**src/rtl/uart_tx.sv**
```systemverilog
// UART transmitter: start bit, MSB-first data, optional even parity, stop bits.
// Bit timing from an internal baud divider; Tx is driven from a register.
module uart_tx #(
    parameter int SYSCLK_RATE  = 100000000,
    parameter int BAUD_RATE    = 9600,
    parameter int CLKS_PER_BIT = SYSCLK_RATE / BAUD_RATE,
    parameter int DATA_BITS    = 8,
    parameter int PARITY_BIT   = 1,
    parameter int STOP_BITS    = 2
) (
    input  logic                 SysClk,
    input  logic                 Rst,
    input  logic [DATA_BITS-1:0] Tx_Data,
    input  logic                 Transmit_Start,
    input  logic                 CTS,
    output logic                 Tx,
    output logic                 Tx_Busy,
    output logic                 Tx_Done
);

    localparam int CNT_W = $clog2(CLKS_PER_BIT);

    typedef enum logic [2:0] {
        IDLE,
        START,
        DATA,
        PARITY,
        STOP
    } state_t;

    state_t               state;
    state_t               state_next;
    logic [CNT_W-1:0]     baud_cnt;
    logic [CNT_W-1:0]     baud_next;
    logic [3:0]           bit_cnt;
    logic [3:0]           bit_next;
    logic [DATA_BITS-1:0] shreg;
    logic [DATA_BITS-1:0] shreg_next;
    logic                 par;
    logic                 par_next;
    logic                 tx_next;
    logic                 busy_next;
    logic                 done_next;
    logic                 wrap;
    logic                 accept;
    logic                 last_data;
    logic                 last_stop;

    assign wrap      = baud_cnt == CNT_W'(CLKS_PER_BIT - 1);
    assign accept    = (state == IDLE) && Transmit_Start && CTS;
    assign last_data = bit_cnt == 4'(DATA_BITS - 1);
    assign last_stop = bit_cnt == 4'(STOP_BITS - 1);

    // State register
    always_ff @(posedge SysClk or posedge Rst) begin
        if (Rst) state <= IDLE;
        else     state <= state_next;
    end

    // Next-state logic: every advance happens on a baud wrap
    always_comb begin
        state_next = state;
        unique case (state)
            IDLE:    if (accept) state_next = START;
            START:   if (wrap) state_next = DATA;
            DATA:    if (wrap && last_data)
                         state_next = (PARITY_BIT != 0) ? PARITY : STOP;
            PARITY:  if (wrap) state_next = STOP;
            STOP:    if (wrap && last_stop) state_next = IDLE;
            default: state_next = IDLE;
        endcase
    end

    // Counter, shift register and parity next values
    always_comb begin
        baud_next  = (state == IDLE || wrap) ? '0 : baud_cnt + 1'b1;
        if (state_next != state) bit_next = '0;
        else if (wrap)           bit_next = bit_cnt + 1'b1;
        else                     bit_next = bit_cnt;
        shreg_next = shreg;
        par_next   = par;
        if (accept) begin
            shreg_next = Tx_Data;
            par_next   = ^Tx_Data;
        end else if (state == DATA && wrap) begin
            shreg_next = shreg << 1;
        end
    end

    // Output next values, derived from where the FSM is heading
    always_comb begin
        tx_next = 1'b1;
        unique case (state_next)
            IDLE:    tx_next = 1'b1;
            START:   tx_next = 1'b0;
            DATA:    tx_next = shreg_next[DATA_BITS-1];
            PARITY:  tx_next = par_next;
            STOP:    tx_next = 1'b1;
            default: tx_next = 1'b1;
        endcase
        busy_next = state_next != IDLE;
        done_next = (state == STOP) && (state_next == IDLE);
    end

    // Datapath and registered outputs
    always_ff @(posedge SysClk or posedge Rst) begin
        if (Rst) begin
            baud_cnt <= '0;
            bit_cnt  <= '0;
            shreg    <= '0;
            par      <= 1'b0;
            Tx       <= 1'b1;
            Tx_Busy  <= 1'b0;
            Tx_Done  <= 1'b0;
        end else begin
            baud_cnt <= baud_next;
            bit_cnt  <= bit_next;
            shreg    <= shreg_next;
            par      <= par_next;
            Tx       <= tx_next;
            Tx_Busy  <= busy_next;
            Tx_Done  <= done_next;
        end
    end

endmodule

```
**config.mk**
```make
export PLATFORM = asap7
export DESIGN_NAME = uart_tx
export DESIGN_NICKNAME = d
export VERILOG_FILES = /design/src/rtl/uart_tx.sv
export SDC_FILE = /design/constraint.sdc
export NUM_CORES = 1
export LEC_CHECK = 0
export ABC_AREA = 0
export BUFFER_PORTS_ARGS = -buffer_cell BUFx2_ASAP7_75t_R
export CAP_MARGIN = 0
export CORE_UTILIZATION = 40
export CORNER = TC
export DETAILED_ROUTE_END_ITERATION = 10
export PLACE_DENSITY = 0.67
export SLEW_MARGIN = 25
export SYNTH_ARGS = -nofsm -noshare
export SYNTH_HDL_FRONTEND = slang
export SYNTH_SLANG_ARGS = --single-unit
```
**constraint.sdc**
```tcl
# times in ps, capacitances in fF
create_clock -name SysClk -period 388 [get_ports SysClk]
set_input_delay 77.6 -clock SysClk [delete_from_list [all_inputs] [get_ports SysClk]]
set_output_delay 77.6 -clock SysClk [all_outputs]
set_load 2 [all_outputs]
```
==> results of run 1 <==
## cell families after synthesis
kind of cell / Yosys count
AND/OR/NAND/NOR: 63
buffers and inverters: 27
XOR/XNOR: 14
AO/OA/AOI/OAI: 30
other: 1
flip-flops: 33
## path summary, 6_finish.rpt
kind | from | endpoint | slack [ps] | depth (start not counted)
worst max-delay path | baud_cnt[0]$_DFF_PP0_ | baud_cnt[13]$_DFF_PP0_ | 18 | 6
worst min-delay path | Rst | shreg[0]$_DFFE_PP0P_ | 42 | 2
worst max register to register | baud_cnt[0]$_DFF_PP0_ | baud_cnt[13]$_DFF_PP0_ | 18 | 6
worst min register to register | shreg[7]$_DFF_PP0_ | shreg[7]$_DFF_PP0_ | 55 | 1
max in group asynchronous | Rst | baud_cnt[13]$_DFF_PP0_ | 252 | 3
min in group SysClk | Tx_Data[0] | shreg[0]$_DFFE_PP0P_ | 44 | 2
## flip-flops by register name, summed over array words and instances (netlist names)
register,flops
Tx,1
Tx_Busy,1
Tx_Done,1
baud_cnt,14
bit_cnt,4
par,1
shreg,8
state,3
## placed cells by master, fill, tap and decap left out, drive strengths merged
master,count
AND2,7
AND3,15
AND4,1
AO21,6
AO22,7
AO32,1
AOI21,1
BUF,25
DFFASRHQN,33
INV,26
NAND2,13
NAND3,1
NOR2,3
NOR3,1
OA21,3
OA211,4
OA22,1
OA31,1
OAI21,6
OR2,3
OR3,9
OR4,5
OR5,5
TIEHI,33
XNOR2,11
XOR2,3
## routing by layer
layer	wire length, µm	GRT usage (%)
M7	0	0
M6	0	0
M5	7	1.36
M4	32	2.08
M3	199	10.2
M2	171	12.5
## area by class of cell
| type | instances | area share, % |
|---|---|---|
| inverter | 25 | 3.55 |
| clock buffer | 7 | 1.99 |
| sequential | 33 | 40.6 |
| clock inverter | 1 | 0.237 |
| multi-input combinational | 107 | 39.0 |
| tie | 33 | 4.69 |
| tap | 58 | 5.49 |
| timing repair buffer | 18 | 4.45 |
## power by group
group,switching [W],leakage (nW),total (W),internal [W]
Combinational,0.00000694,16.9,0.0000132,0.00000621
Sequential,0,5.18,0.0000615,0.0000615
Clock,0.0000334,0.725,0.0000586,0.0000252
## critical path: stages, from the launching register on
cell and delay [ps]:
DFFASRHQNx1_ASAP7_75t_R 84, OR5x1_ASAP7_75t_R 68, OR4x1_ASAP7_75t_R 55, OR3x1_ASAP7_75t_R 44, OR4x1_ASAP7_75t_R 46, XOR2x2_ASAP7_75t_R 36
AND2x2_ASAP7_75t_R 19
## per-stage QoR
stage	setup WS (ps)	area, µm²
CTS	16.9	30.8
detailed placement	26.5	30.1
global placement	32.4	30.1
floorplan	39.8	27.3
finish	17.9	30.8
global route	8.19	30.8
==> impl_table.tex, run 1 <==
\begin{tabular}{lr}
\hline
Metric & Value \\
\hline
\multicolumn{2}{l}{\textbf{Critical path}} \\
\quad WP data arrival & 404 ps \\
\quad Endpoint kind of the worst setup timing path & flip-flop \\
\quad Startpoint-to-endpoint class of the critical path & reg2reg \\
\quad CP max FO & 6 \\
\quad Startpoint type of the worst setup path & flip-flop \\
\quad Req. time, crit path & 422 ps \\
\multicolumn{2}{l}{\textbf{Clocking}} \\
\quad Clock-pin transition on the worst setup and hold timing paths & 34 ps \\
\quad H-Tree Level Count & 2 \\
\quad Clock Sink Count & 33 \\
\quad Buffer depth of the longest clock path & 2 \\
\quad Post-cts gate resize count & 0 \\
\quad Clock latency of the later-clocked register in the worst-skew pair & 53 ps \\
\quad Post-CTS setup buffer count & 0 \\
\quad Cell chosen for the clock root & BUFx2\_ASAP7\_75t\_R \\
\quad Num CTS Buffers & 5 \\
\quad CTS Hold Bufs & 0 \\
\quad Clock tree from TritonCTS & built \\
\multicolumn{2}{l}{\textbf{Flow run}} \\
\quad Number of max-cap violations & 0 \\
\multicolumn{2}{l}{\textbf{Floorplanning}} \\
\quad Standard-cell rows & 29 \\
\quad Vertical die dimension & 10.0 µm \\
\quad Width of the die & 10.0 µm \\
\quad I/O pin cnt & 15 \\
\quad Starting utilization of the core area & 41.3\% \\
\quad Core Region & 62.6 µm² \\
\quad Total die area & 101 µm² \\
\multicolumn{2}{l}{\textbf{Pwr}} \\
\quad Power Total & 0.000133 W \\
\quad Leak & 22.8 nW \\
\quad Maximum VDD drop & 1.01 mV \\
\quad Power density relative to cell area & 4330 nW/µm² \\
\multicolumn{2}{l}{\textbf{Cells and area}} \\
\quad Utilization after layout & 49.2\% \\
\quad Post-route insts no fill & 282 \\
\quad Antenna Diode Count & 0 \\
\quad Layout cell share with drive strength beyond 1 & 28.6\% \\
\quad Area taken by multi-input logic gates & 12.0 µm² \\
\quad Nets & 235 \\
\quad Fill cell total of the finished layout & 339 \\
\quad Area of all sequential standard cells & 12.5 µm² \\
\quad Area growth from synthesis to layout & 19.1\% \\
\multicolumn{2}{l}{\textbf{Hold path}} \\
\quad Type of the worst min-delay path & in2async \\
\multicolumn{2}{l}{\textbf{Routing}} \\
\quad Total DRC errors in the routed layout & 0 \\
\quad Router iterations before antenna repair & 2 \\
\quad Drt wl/cell & 1.45 µm \\
\quad ANT nets after route & 0 \\
\quad Vias per Instance & 5.86 \\
\quad Total Routed Length & 410 µm \\
\quad Total number of vias & 1652 \\
\quad First-iteration detailed-routing DRC count & 21 \\
\multicolumn{2}{l}{\textbf{Global routing}} \\
\quad Gr usage total & 5.32\% \\
\quad First-pass GRT wire length & 691 µm \\
\quad GRT Residual Overflow & 0 \\
\quad Number of global-route vias before repair & 1544 \\
\quad Largest net degree at the start of global routing & 23 \\
\multicolumn{2}{l}{\textbf{Synth}} \\
\quad Adder-cell share of the synthesized area & 0\% \\
\quad Biggest area contributors in the synthesized netlist & DFFASRHQNx1\_ASAP7\_75t\_R, XNOR2x2\_ASAP7\_75t\_R, AND3x1\_ASAP7\_75t\_R, NAND2x1\_ASAP7\_75t\_R, INVx1\_ASAP7\_75t\_R \\
\quad Count of unique library cells instantiated by Yosys & 31 \\
\quad Post-synthesis average cell area & 0.154 µm² \\
\quad Fraction of synthesized cell area in xor and xnor cells & 8.68\% \\
\quad Instance count of the mapped netlist & 168 \\
\quad Sequential fraction of the synthesis area & 48.4\% \\
\quad Most frequent cell after synthesis & DFFASRHQNx1\_ASAP7\_75t\_R \\
\quad Main combinational cell family by area after synthesis & simple AND/OR/NAND/NOR gates \\
\quad Simple-gate portion of the synthesized area & 24.1\% \\
\quad Async set-or-reset flop fraction in the synthesized netlist & 100\% \\
\quad Number of synthesized register bits & 33 \\
\quad Fraction of the mapped netlist area in compound gates & 13.6\% \\
\quad Dominant register cell in the synthesized netlist & DFFASRHQNx1\_ASAP7\_75t\_R \\
\quad Post-synth top cells & DFFASRHQNx1\_ASAP7\_75t\_R, INVx1\_ASAP7\_75t\_R, AND3x1\_ASAP7\_75t\_R, NAND2x1\_ASAP7\_75t\_R, XNOR2x2\_ASAP7\_75t\_R \\
\quad Synth top area share & 48.4\% \\
\quad Yosys top cell by area & DFFASRHQNx1\_ASAP7\_75t\_R \\
\quad Number of warnings issued by yosys & 1 \\
\quad Cell area after synthesis & 25.9 µm² \\
\multicolumn{2}{l}{\textbf{Placement}} \\
\quad Placed Instances & 274 \\
\quad Half-perimeter wire length of the detailed placement result & 303 µm \\
\quad Number of buffer cells added on primary ports & 14 \\
\quad Routability congestion estimate from global placement & 0.527 \\
\multicolumn{2}{l}{\textbf{Run status}} \\
\quad Outcome & completed \\
\multicolumn{2}{l}{\textbf{Timing}} \\
\quad Worst Hold Slack & 41.5 ps \\
\quad Sum of negative setup slack & 0 ps \\
\quad Final worst clock skew & 6.42 ps \\
\quad Final max-slew violation count & 0 \\
\quad Endpoints failing setup & 0 \\
\quad Max Clock Freq & 2700 MHz \\
\quad Minimum clock period after layout & 370 ps \\
\quad Tcrit/Tclk final & 95.4\% \\
\quad Slew headroom & 67.1\% \\
\quad Unrepaired setup endpoints after global routing & false \\
\quad Fin. Hold Viols & 0 \\
\quad Worst Tran Pin Value & 105 ps \\
\hline
\end{tabular}
No activity file was read; power rests on OpenSTA's default activity.
==> run 2: changes to the inputs <==
--- a/config.mk
+++ b/config.mk
@@ -8,6 +8,7 @@
 export ABC_AREA = 0
 export BUFFER_PORTS_ARGS = -buffer_cell BUFx2_ASAP7_75t_R
 export CAP_MARGIN = 0
+export CORE_ASPECT_RATIO = 1.2
 export CORE_UTILIZATION = 40
 export CORNER = TC
 export DETAILED_ROUTE_END_ITERATION = 10
==> constraint.sdc (replaced) <==
# times in ps, capacitances in fF
create_clock -name SysClk -period 388 [get_ports SysClk]
set_input_delay 77.6 -clock SysClk [delete_from_list [all_inputs] [get_ports SysClk]]
set_output_delay 77.6 -clock SysClk [all_outputs]
set_load 1 [all_outputs]
==> run 2 against run 1 <==
  * First-iteration DRC count is 33% higher
  * Setup slack improved by 3.3 ps
  * Routed wire length shrank 2.9%
  * Register-to-register slack better by 3 ps
  * Clock power is 1% higher
  * Worst hold slack improved by 4.1 ps
  * Cell count increased by 2.1%
  * Largest cell class unchanged
==> impl_table.tex, run 2 (synthesized netlist as in run 1, its figures left out) <==
\begin{tabular}{lr}
\hline
Metric & Value \\
\hline
\multicolumn{2}{l}{\textbf{Clocking}} \\
\quad Cell chosen for the clock root & BUFx2\_ASAP7\_75t\_R \\
\quad Clock latency of the later-clocked register in the worst-skew pair & 52 ps \\
\quad Clock Sink Count & 33 \\
\quad CTS Hold Bufs & 0 \\
\quad H-Tree Level Count & 2 \\
\quad Buffer depth of the longest clock path & 2 \\
\quad Clock-pin transition on the worst setup and hold timing paths & 33 ps \\
\quad Clock tree from TritonCTS & built \\
\quad Post-cts gate resize count & 0 \\
\quad Num CTS Buffers & 5 \\
\quad Post-CTS setup buffer count & 0 \\
\multicolumn{2}{l}{\textbf{Floorplanning}} \\
\quad Vertical die dimension & 10.8 µm \\
\quad I/O pin cnt & 15 \\
\quad Core Region & 63.0 µm² \\
\quad Total die area & 101 µm² \\
\quad Starting utilization of the core area & 41.1\% \\
\quad Width of the die & 9.34 µm \\
\quad Standard-cell rows & 32 \\
\multicolumn{2}{l}{\textbf{Placement}} \\
\quad Setup slack at placement & 29.0 ps \\
\quad Routability congestion estimate from global placement & 0.525 \\
\quad Placed Instances & 280 \\
\quad Number of buffer cells added on primary ports & 14 \\
\quad Half-perimeter wire length of the detailed placement result & 299 µm \\
\multicolumn{2}{l}{\textbf{Cells and area}} \\
\quad Post-route insts no fill & 288 \\
\quad Antenna Diode Count & 0 \\
\quad Max FFs per register & 14 \\
\quad Area growth from synthesis to layout & 19.7\% \\
\quad Largest Register & baud\_cnt \\
\quad Layout cell share with drive strength beyond 1 & 28.6\% \\
\quad Largest registers & baud\_cnt: 14 flops, shreg: 8 flops, bit\_cnt: 4 flops \\
\quad Commonest non-fill, non-tap cells in the layout & DFFASRHQNx1\_ASAP7\_75t\_R, TIEHIx1\_ASAP7\_75t\_R, INVx1\_ASAP7\_75t\_R \\
\quad Utilization after layout & 49.2\% \\
\quad Nets & 235 \\
\quad Fill cell total of the finished layout & 362 \\
\multicolumn{2}{l}{\textbf{Critical path}} \\
\quad Longest individual stage delay on the worst path & 83 ps \\
\quad Startpoint of the worst-slack reg-to-reg timing path & baud\_cnt[0]\$\_DFF\_PP0\_ \\
\quad Req. time, crit path & 422 ps \\
\quad RR Endpoint & baud\_cnt[13]\$\_DFF\_PP0\_ \\
\quad CP max FO & 6 \\
\quad Endpoint kind of the worst setup timing path & flip-flop \\
\quad Startpoint type of the worst setup path & flip-flop \\
\quad Slowest cell on the critical path & DFFASRHQNx1\_ASAP7\_75t\_R \\
\quad Worst-case register-to-register setup slack & 21 ps \\
\quad Startpoint-to-endpoint class of the critical path & reg2reg \\
\quad WP data arrival & 401 ps \\
\quad Critical Path, Cell by Cell & OR5x1 -> OR4x1 -> OR3x1 -> OR4x1 -> XOR2x2 -> AND2x2 \\
\quad Most Frequent Cell on Critical Path & OR4x1\_ASAP7\_75t\_R \\
\quad Cell count of the worst reg-to-reg path & 6 \\
\multicolumn{2}{l}{\textbf{Pwr}} \\
\quad Power density relative to cell area & 4330 nW/µm² \\
\quad Maximum VDD drop & 1.33 mV \\
\quad Leak & 22.8 nW \\
\multicolumn{2}{l}{\textbf{Routing}} \\
\quad Total number of vias & 1661 \\
\quad Wire length the detailed router placed on M2 & 152 µm \\
\quad Vias per Instance & 5.77 \\
\quad ANT nets after route & 0 \\
\quad WL M3 & 208 µm \\
\quad Drt wl/cell & 1.38 µm \\
\quad Total Routed Length & 398 µm \\
\quad Router iterations before antenna repair & 3 \\
\quad Total DRC errors in the routed layout & 0 \\
\quad M4 wirelength from detailed routing & 25 µm \\
\quad First-iteration detailed-routing DRC count & 28 \\
\multicolumn{2}{l}{\textbf{Global routing}} \\
\quad GRT Residual Overflow & 0 \\
\quad Number of global-route vias before repair & 1594 \\
\quad Gr usage total & 5.31\% \\
\quad First-pass GRT wire length & 685 µm \\
\quad Largest net degree at the start of global routing & 18 \\
\multicolumn{2}{l}{\textbf{Hold path}} \\
\quad Worst hold path endpoint & shreg[0]\$\_DFFE\_PP0P\_ \\
\quad Worst Hold Launch & Tx\_Data[0] \\
\quad Hold path cells & 2 \\
\quad Type of the worst min-delay path & in2reg \\
\multicolumn{2}{l}{\textbf{Timing}} \\
\quad Tcrit/Tclk final & 94.5\% \\
\quad Final worst clock skew & 5.51 ps \\
\quad Final worst slack & 21.2 ps \\
\quad Endpoints failing setup & 0 \\
\quad Worst Tran Pin Value & 145 ps \\
\quad Max Clock Freq & 2730 MHz \\
\quad Final max-slew violation count & 0 \\
\quad Slew headroom & 54.8\% \\
\quad Fin. Hold Viols & 0 \\
\quad Unrepaired setup endpoints after global routing & false \\
\quad Sum of negative setup slack & 0 ps \\
\quad Minimum clock period after layout & 367 ps \\
\multicolumn{2}{l}{\textbf{Flow run}} \\
\quad Number of max-cap violations & 0 \\
\multicolumn{2}{l}{\textbf{Run status}} \\
\quad Outcome & completed \\
\hline
\end{tabular}
-- run 2: stage by stage --
stage / power, W / cell area (µm²) / hold slack [ps]
floorplan: 0.0000734 / 27.3 / 54.9
global placement: 0.0000769 / 30.3 / 58.0
detailed placement: 0.0000769 / 30.3 / 57.6
CTS: 0.000135 / 31.0 / 44.6
global route: 0.000139 / 31.0 / 42.1
finish: 0.000134 / 31.0 / 45.6
-- run 2: routing by layer --
layer / track usage, % / vias up / part of all wire [%]
M6: 0 / 0 / 0
M7: 0 / - / 0
M4: 1.50 / 12 / 6.3
M3: 11.3 / 65 / 52
M2: 11.1 / 935 / 38
M1: - / 649 / -
M5: 2.04 / 0 / 2.8
-- run 2: critical path: cells and delay by family (launching register included) --
kind | cells | cell delay [ps]
flip-flops | 1 | 83
AND/OR/NAND/NOR | 5 | 230
XOR/XNOR | 1 | 36
-- run 2: layout make-up --
type	instances	area (µm²)	area share, %
inverters	25	1.09	3.53
clock inverters	1	0.0729	0.235
clock buffers	7	0.612	1.98
tie cells	33	1.44	4.66
repair buffers	18	1.37	4.43
multi-input cells	107	12.0	38.7
well taps	64	1.87	6.03
flip-flops and latches	33	12.5	40.4
-- run 2: worst max-delay path by stage --
stage / start / endpoint / slack (ps) / depth (start not counted)
floorplan: baud_cnt[0]$_DFF_PP0_ / baud_cnt[13]$_DFF_PP0_ / 40 / 6
global placement: baud_cnt[0]$_DFF_PP0_ / baud_cnt[13]$_DFF_PP0_ / 33 / 6
detailed placement: baud_cnt[0]$_DFF_PP0_ / baud_cnt[13]$_DFF_PP0_ / 29 / 6
CTS: baud_cnt[0]$_DFF_PP0_ / baud_cnt[13]$_DFF_PP0_ / 24 / 6
global route: baud_cnt[0]$_DFF_PP0_ / baud_cnt[13]$_DFF_PP0_ / 12 / 6
finish: baud_cnt[0]$_DFF_PP0_ / baud_cnt[13]$_DFF_PP0_ / 21 / 6
-- run 2: power breakdown --
group / internal [W] / leakage [nW] / switching [W]
combinational: 0.00000621 / 16.9 / 0.00000687
sequential: 0.0000615 / 5.18 / 0
clock: 0.0000253 / 0.725 / 0.0000341
total: 0.0000930 / 22.8 / 0.0000410
==> run 3: changes to the inputs <==
--- a/config.mk
+++ b/config.mk
@@ -9,10 +9,13 @@
 export BUFFER_PORTS_ARGS = -buffer_cell BUFx2_ASAP7_75t_R
 export CAP_MARGIN = 0
 export CORE_ASPECT_RATIO = 1.2
+export CORE_MARGIN = 0.75
 export CORE_UTILIZATION = 40
 export CORNER = TC
 export DETAILED_ROUTE_END_ITERATION = 10
+export MAX_ROUTING_LAYER = M5
 export PLACE_DENSITY = 0.67
+export REMOVE_ABC_BUFFERS = 1
 export SLEW_MARGIN = 25
 export SYNTH_ARGS = -nofsm -noshare
 export SYNTH_HDL_FRONTEND = slang
==> run 3 against run 2 <==
  * Worst hold slack gained 1.5 ps
  * Via count grew 0.72%
  * Non-clock buffer count fell by 1
  * Sequential share of layout area is 0.19 points lower
  * Critical path depth is the same
  * Power grew 11%
  * Critical endpoint unchanged
==> impl_table.tex, run 3 (synthesized netlist as in run 1, its figures left out) <==
\begin{tabular}{lr}
\hline
Metric & Value \\
\hline
\multicolumn{2}{l}{\textbf{Clocking}} \\
\quad Clock tree from TritonCTS & built \\
\quad Cell chosen for the clock root & BUFx2\_ASAP7\_75t\_R \\
\quad CTS Hold Bufs & 0 \\
\quad Clock Sink Count & 33 \\
\quad Num CTS Buffers & 5 \\
\quad Clock-pin transition on the worst setup and hold timing paths & 31 ps \\
\quad H-Tree Level Count & 2 \\
\quad Buffer depth of the longest clock path & 2 \\
\quad Clock latency of the later-clocked register in the worst-skew pair & 52 ps \\
\quad Post-cts gate resize count & 0 \\
\quad Post-CTS setup buffer count & 0 \\
\multicolumn{2}{l}{\textbf{Routing}} \\
\quad ANT nets after route & 0 \\
\quad Total DRC errors in the routed layout & 0 \\
\quad Vias per Instance & 5.83 \\
\quad Total Routed Length & 391 µm \\
\quad Router iterations before antenna repair & 4 \\
\quad Total number of vias & 1673 \\
\quad Drt wl/cell & 1.36 µm \\
\quad First-iteration detailed-routing DRC count & 24 \\
\multicolumn{2}{l}{\textbf{Critical path}} \\
\quad Endpoint kind of the worst setup timing path & flip-flop \\
\quad Worst-case register-to-register setup slack & 23 ps \\
\quad WP data arrival & 401 ps \\
\quad CP max FO & 6 \\
\quad Cell count of the worst reg-to-reg path & 6 \\
\quad Startpoint type of the worst setup path & flip-flop \\
\quad Req. time, crit path & 424 ps \\
\quad Startpoint-to-endpoint class of the critical path & reg2reg \\
\multicolumn{2}{l}{\textbf{Flow run}} \\
\quad Number of max-cap violations & 0 \\
\multicolumn{2}{l}{\textbf{Pwr}} \\
\quad Maximum VDD drop & 1.09 mV \\
\quad Leak & 23.0 nW \\
\quad Sw frac & 27.1\% \\
\quad Net switching component of the power & 0.0000404 W \\
\quad Power density relative to cell area & 4790 nW/µm² \\
\quad Sequential power share & 41.3\% \\
\quad Combinational Power Share & 8.9\% \\
\quad Int Power & 0.000109 W \\
\quad Power Total & 0.000149 W \\
\quad Fraction of power consumed by the clock network & 49.8\% \\
\multicolumn{2}{l}{\textbf{Timing}} \\
\quad Final worst slack & 22.9 ps \\
\quad Unrepaired setup endpoints after global routing & false \\
\quad Worst Tran Pin Value & 156 ps \\
\quad Final max-slew violation count & 0 \\
\quad Max Clock Freq & 2740 MHz \\
\quad Fin. Hold Viols & 0 \\
\quad Endpoints failing setup & 0 \\
\quad Minimum clock period after layout & 365 ps \\
\quad Sum of negative setup slack & 0 ps \\
\quad Tcrit/Tclk final & 94.1\% \\
\quad Final worst clock skew & 4.74 ps \\
\quad Slew headroom & 51.1\% \\
\multicolumn{2}{l}{\textbf{Global routing}} \\
\quad Number of global-route vias before repair & 1636 \\
\quad First-pass GRT wire length & 690 µm \\
\quad Gr usage total & 7.56\% \\
\quad Largest net degree at the start of global routing & 19 \\
\quad GRT Residual Overflow & 0 \\
\multicolumn{2}{l}{\textbf{Cells and area}} \\
\quad Layout cell share with drive strength beyond 1 & 28.3\% \\
\quad Largest Register & baud\_cnt \\
\quad Post-route insts no fill & 287 \\
\quad Antenna Diode Count & 0 \\
\quad Area growth from synthesis to layout & 20.3\% \\
\quad Max FFs per register & 14 \\
\quad Largest registers & baud\_cnt: 14 flops, shreg: 8 flops, bit\_cnt: 4 flops \\
\quad Non-Filler Cell Area, Final & 31.1 µm² \\
\quad Fill cell total of the finished layout & 332 \\
\quad Nets & 234 \\
\quad Commonest non-fill, non-tap cells in the layout & DFFASRHQNx1\_ASAP7\_75t\_R, TIEHIx1\_ASAP7\_75t\_R, INVx1\_ASAP7\_75t\_R \\
\multicolumn{2}{l}{\textbf{Placement}} \\
\quad Half-perimeter wire length of the detailed placement result & 285 µm \\
\quad Setup slack at placement & 29.1 ps \\
\quad Area after detailed placement & 30.2 µm² \\
\quad Routability congestion estimate from global placement & 0.559 \\
\quad Number of buffer cells added on primary ports & 14 \\
\quad Placed Instances & 279 \\
\multicolumn{2}{l}{\textbf{Floorplanning}} \\
\quad Width of the die & 8.84 µm \\
\quad Vertical die dimension & 10.3 µm \\
\quad I/O pin cnt & 15 \\
\quad Standard-cell rows & 32 \\
\quad Starting utilization of the core area & 41.1\% \\
\quad Core Region & 63.0 µm² \\
\quad Total die area & 91.1 µm² \\
\multicolumn{2}{l}{\textbf{Run status}} \\
\quad Outcome & completed \\
\multicolumn{2}{l}{\textbf{Hold path}} \\
\quad Type of the worst min-delay path & in2reg \\
\quad Hold path cells & 2 \\
\hline
\end{tabular}
==> run 3: cell count changes in the layout (fill, tap and decap cells not counted), sizes merged <==
cell  change
INV       -1
==> run 3: stage by stage <==
step / hold slack [ps] / util (%)
finish: 47.2 / 49.4
global route: 43.7 / 49.4
CTS: 45.2 / 49.4
detailed placement: 57.4 / 47.9
global placement: 57.1 / 47.9
floorplan: 54.9 / -
==> run 3: final timing paths <==
check | endpoint | start
hold reg to reg | shreg[7]$_DFF_PP0_ | shreg[7]$_DFF_PP0_
setup reg to reg | baud_cnt[13]$_DFF_PP0_ | baud_cnt[0]$_DFF_PP0_
max in group asynchronous | baud_cnt[0]$_DFF_PP0_ | Rst
min in group asynchronous | shreg[4]$_DFFE_PP0P_ | Rst
setup / recovery | baud_cnt[13]$_DFF_PP0_ | baud_cnt[0]$_DFF_PP0_
hold / removal | shreg[0]$_DFFE_PP0P_ | Tx_Data[0]
==> run 3: critical path, cell delays in order, from the launching register on <==
cell                     delay, ps
DFFASRHQNx1_ASAP7_75t_R         83
OR5x1_ASAP7_75t_R               69
OR4x1_ASAP7_75t_R               55
OR3x1_ASAP7_75t_R               43
OR4x1_ASAP7_75t_R               46
XOR2x2_ASAP7_75t_R              36
AND2x2_ASAP7_75t_R              19
==> run 3: final cells by class <==
class | count | area (µm²) | share of cell area, %
sequential | 33 | 12.5 | 40.2
tap | 64 | 1.87 | 6.00
inverter | 25 | 1.09 | 3.51
timing repair buffer | 17 | 1.28 | 4.12
multi-input combinational | 107 | 12.0 | 38.6
clock buffer | 8 | 0.919 | 2.95
tie | 33 | 1.44 | 4.64
==> run 3: power by group through the flow <==
stage | sequential [W] | combinational [W] | clock [W]
final | 0.0000615 | 0.0000133 | 0.0000743
after global placement | 0.0000637 | 0.0000131 | 0
after floorplan | 0.0000638 | 0.00000966 | 0
after detailed placement | 0.0000637 | 0.0000132 | 0
after global routing | 0.0000615 | 0.0000142 | 0.0000791
after CTS | 0.0000615 | 0.0000133 | 0.0000759
==> run 3: layer usage <==
metal | track usage (%) | up-vias | wire length (µm)
M1 | - | 647 | -
M2 | 12.7 | 963 | 153
M3 | 11.8 | 49 | 203
M4 | 2.01 | 14 | 24
M5 | 1.84 | 0 | 9
M6 | - | 0 | 0
M7 | - | - | 0
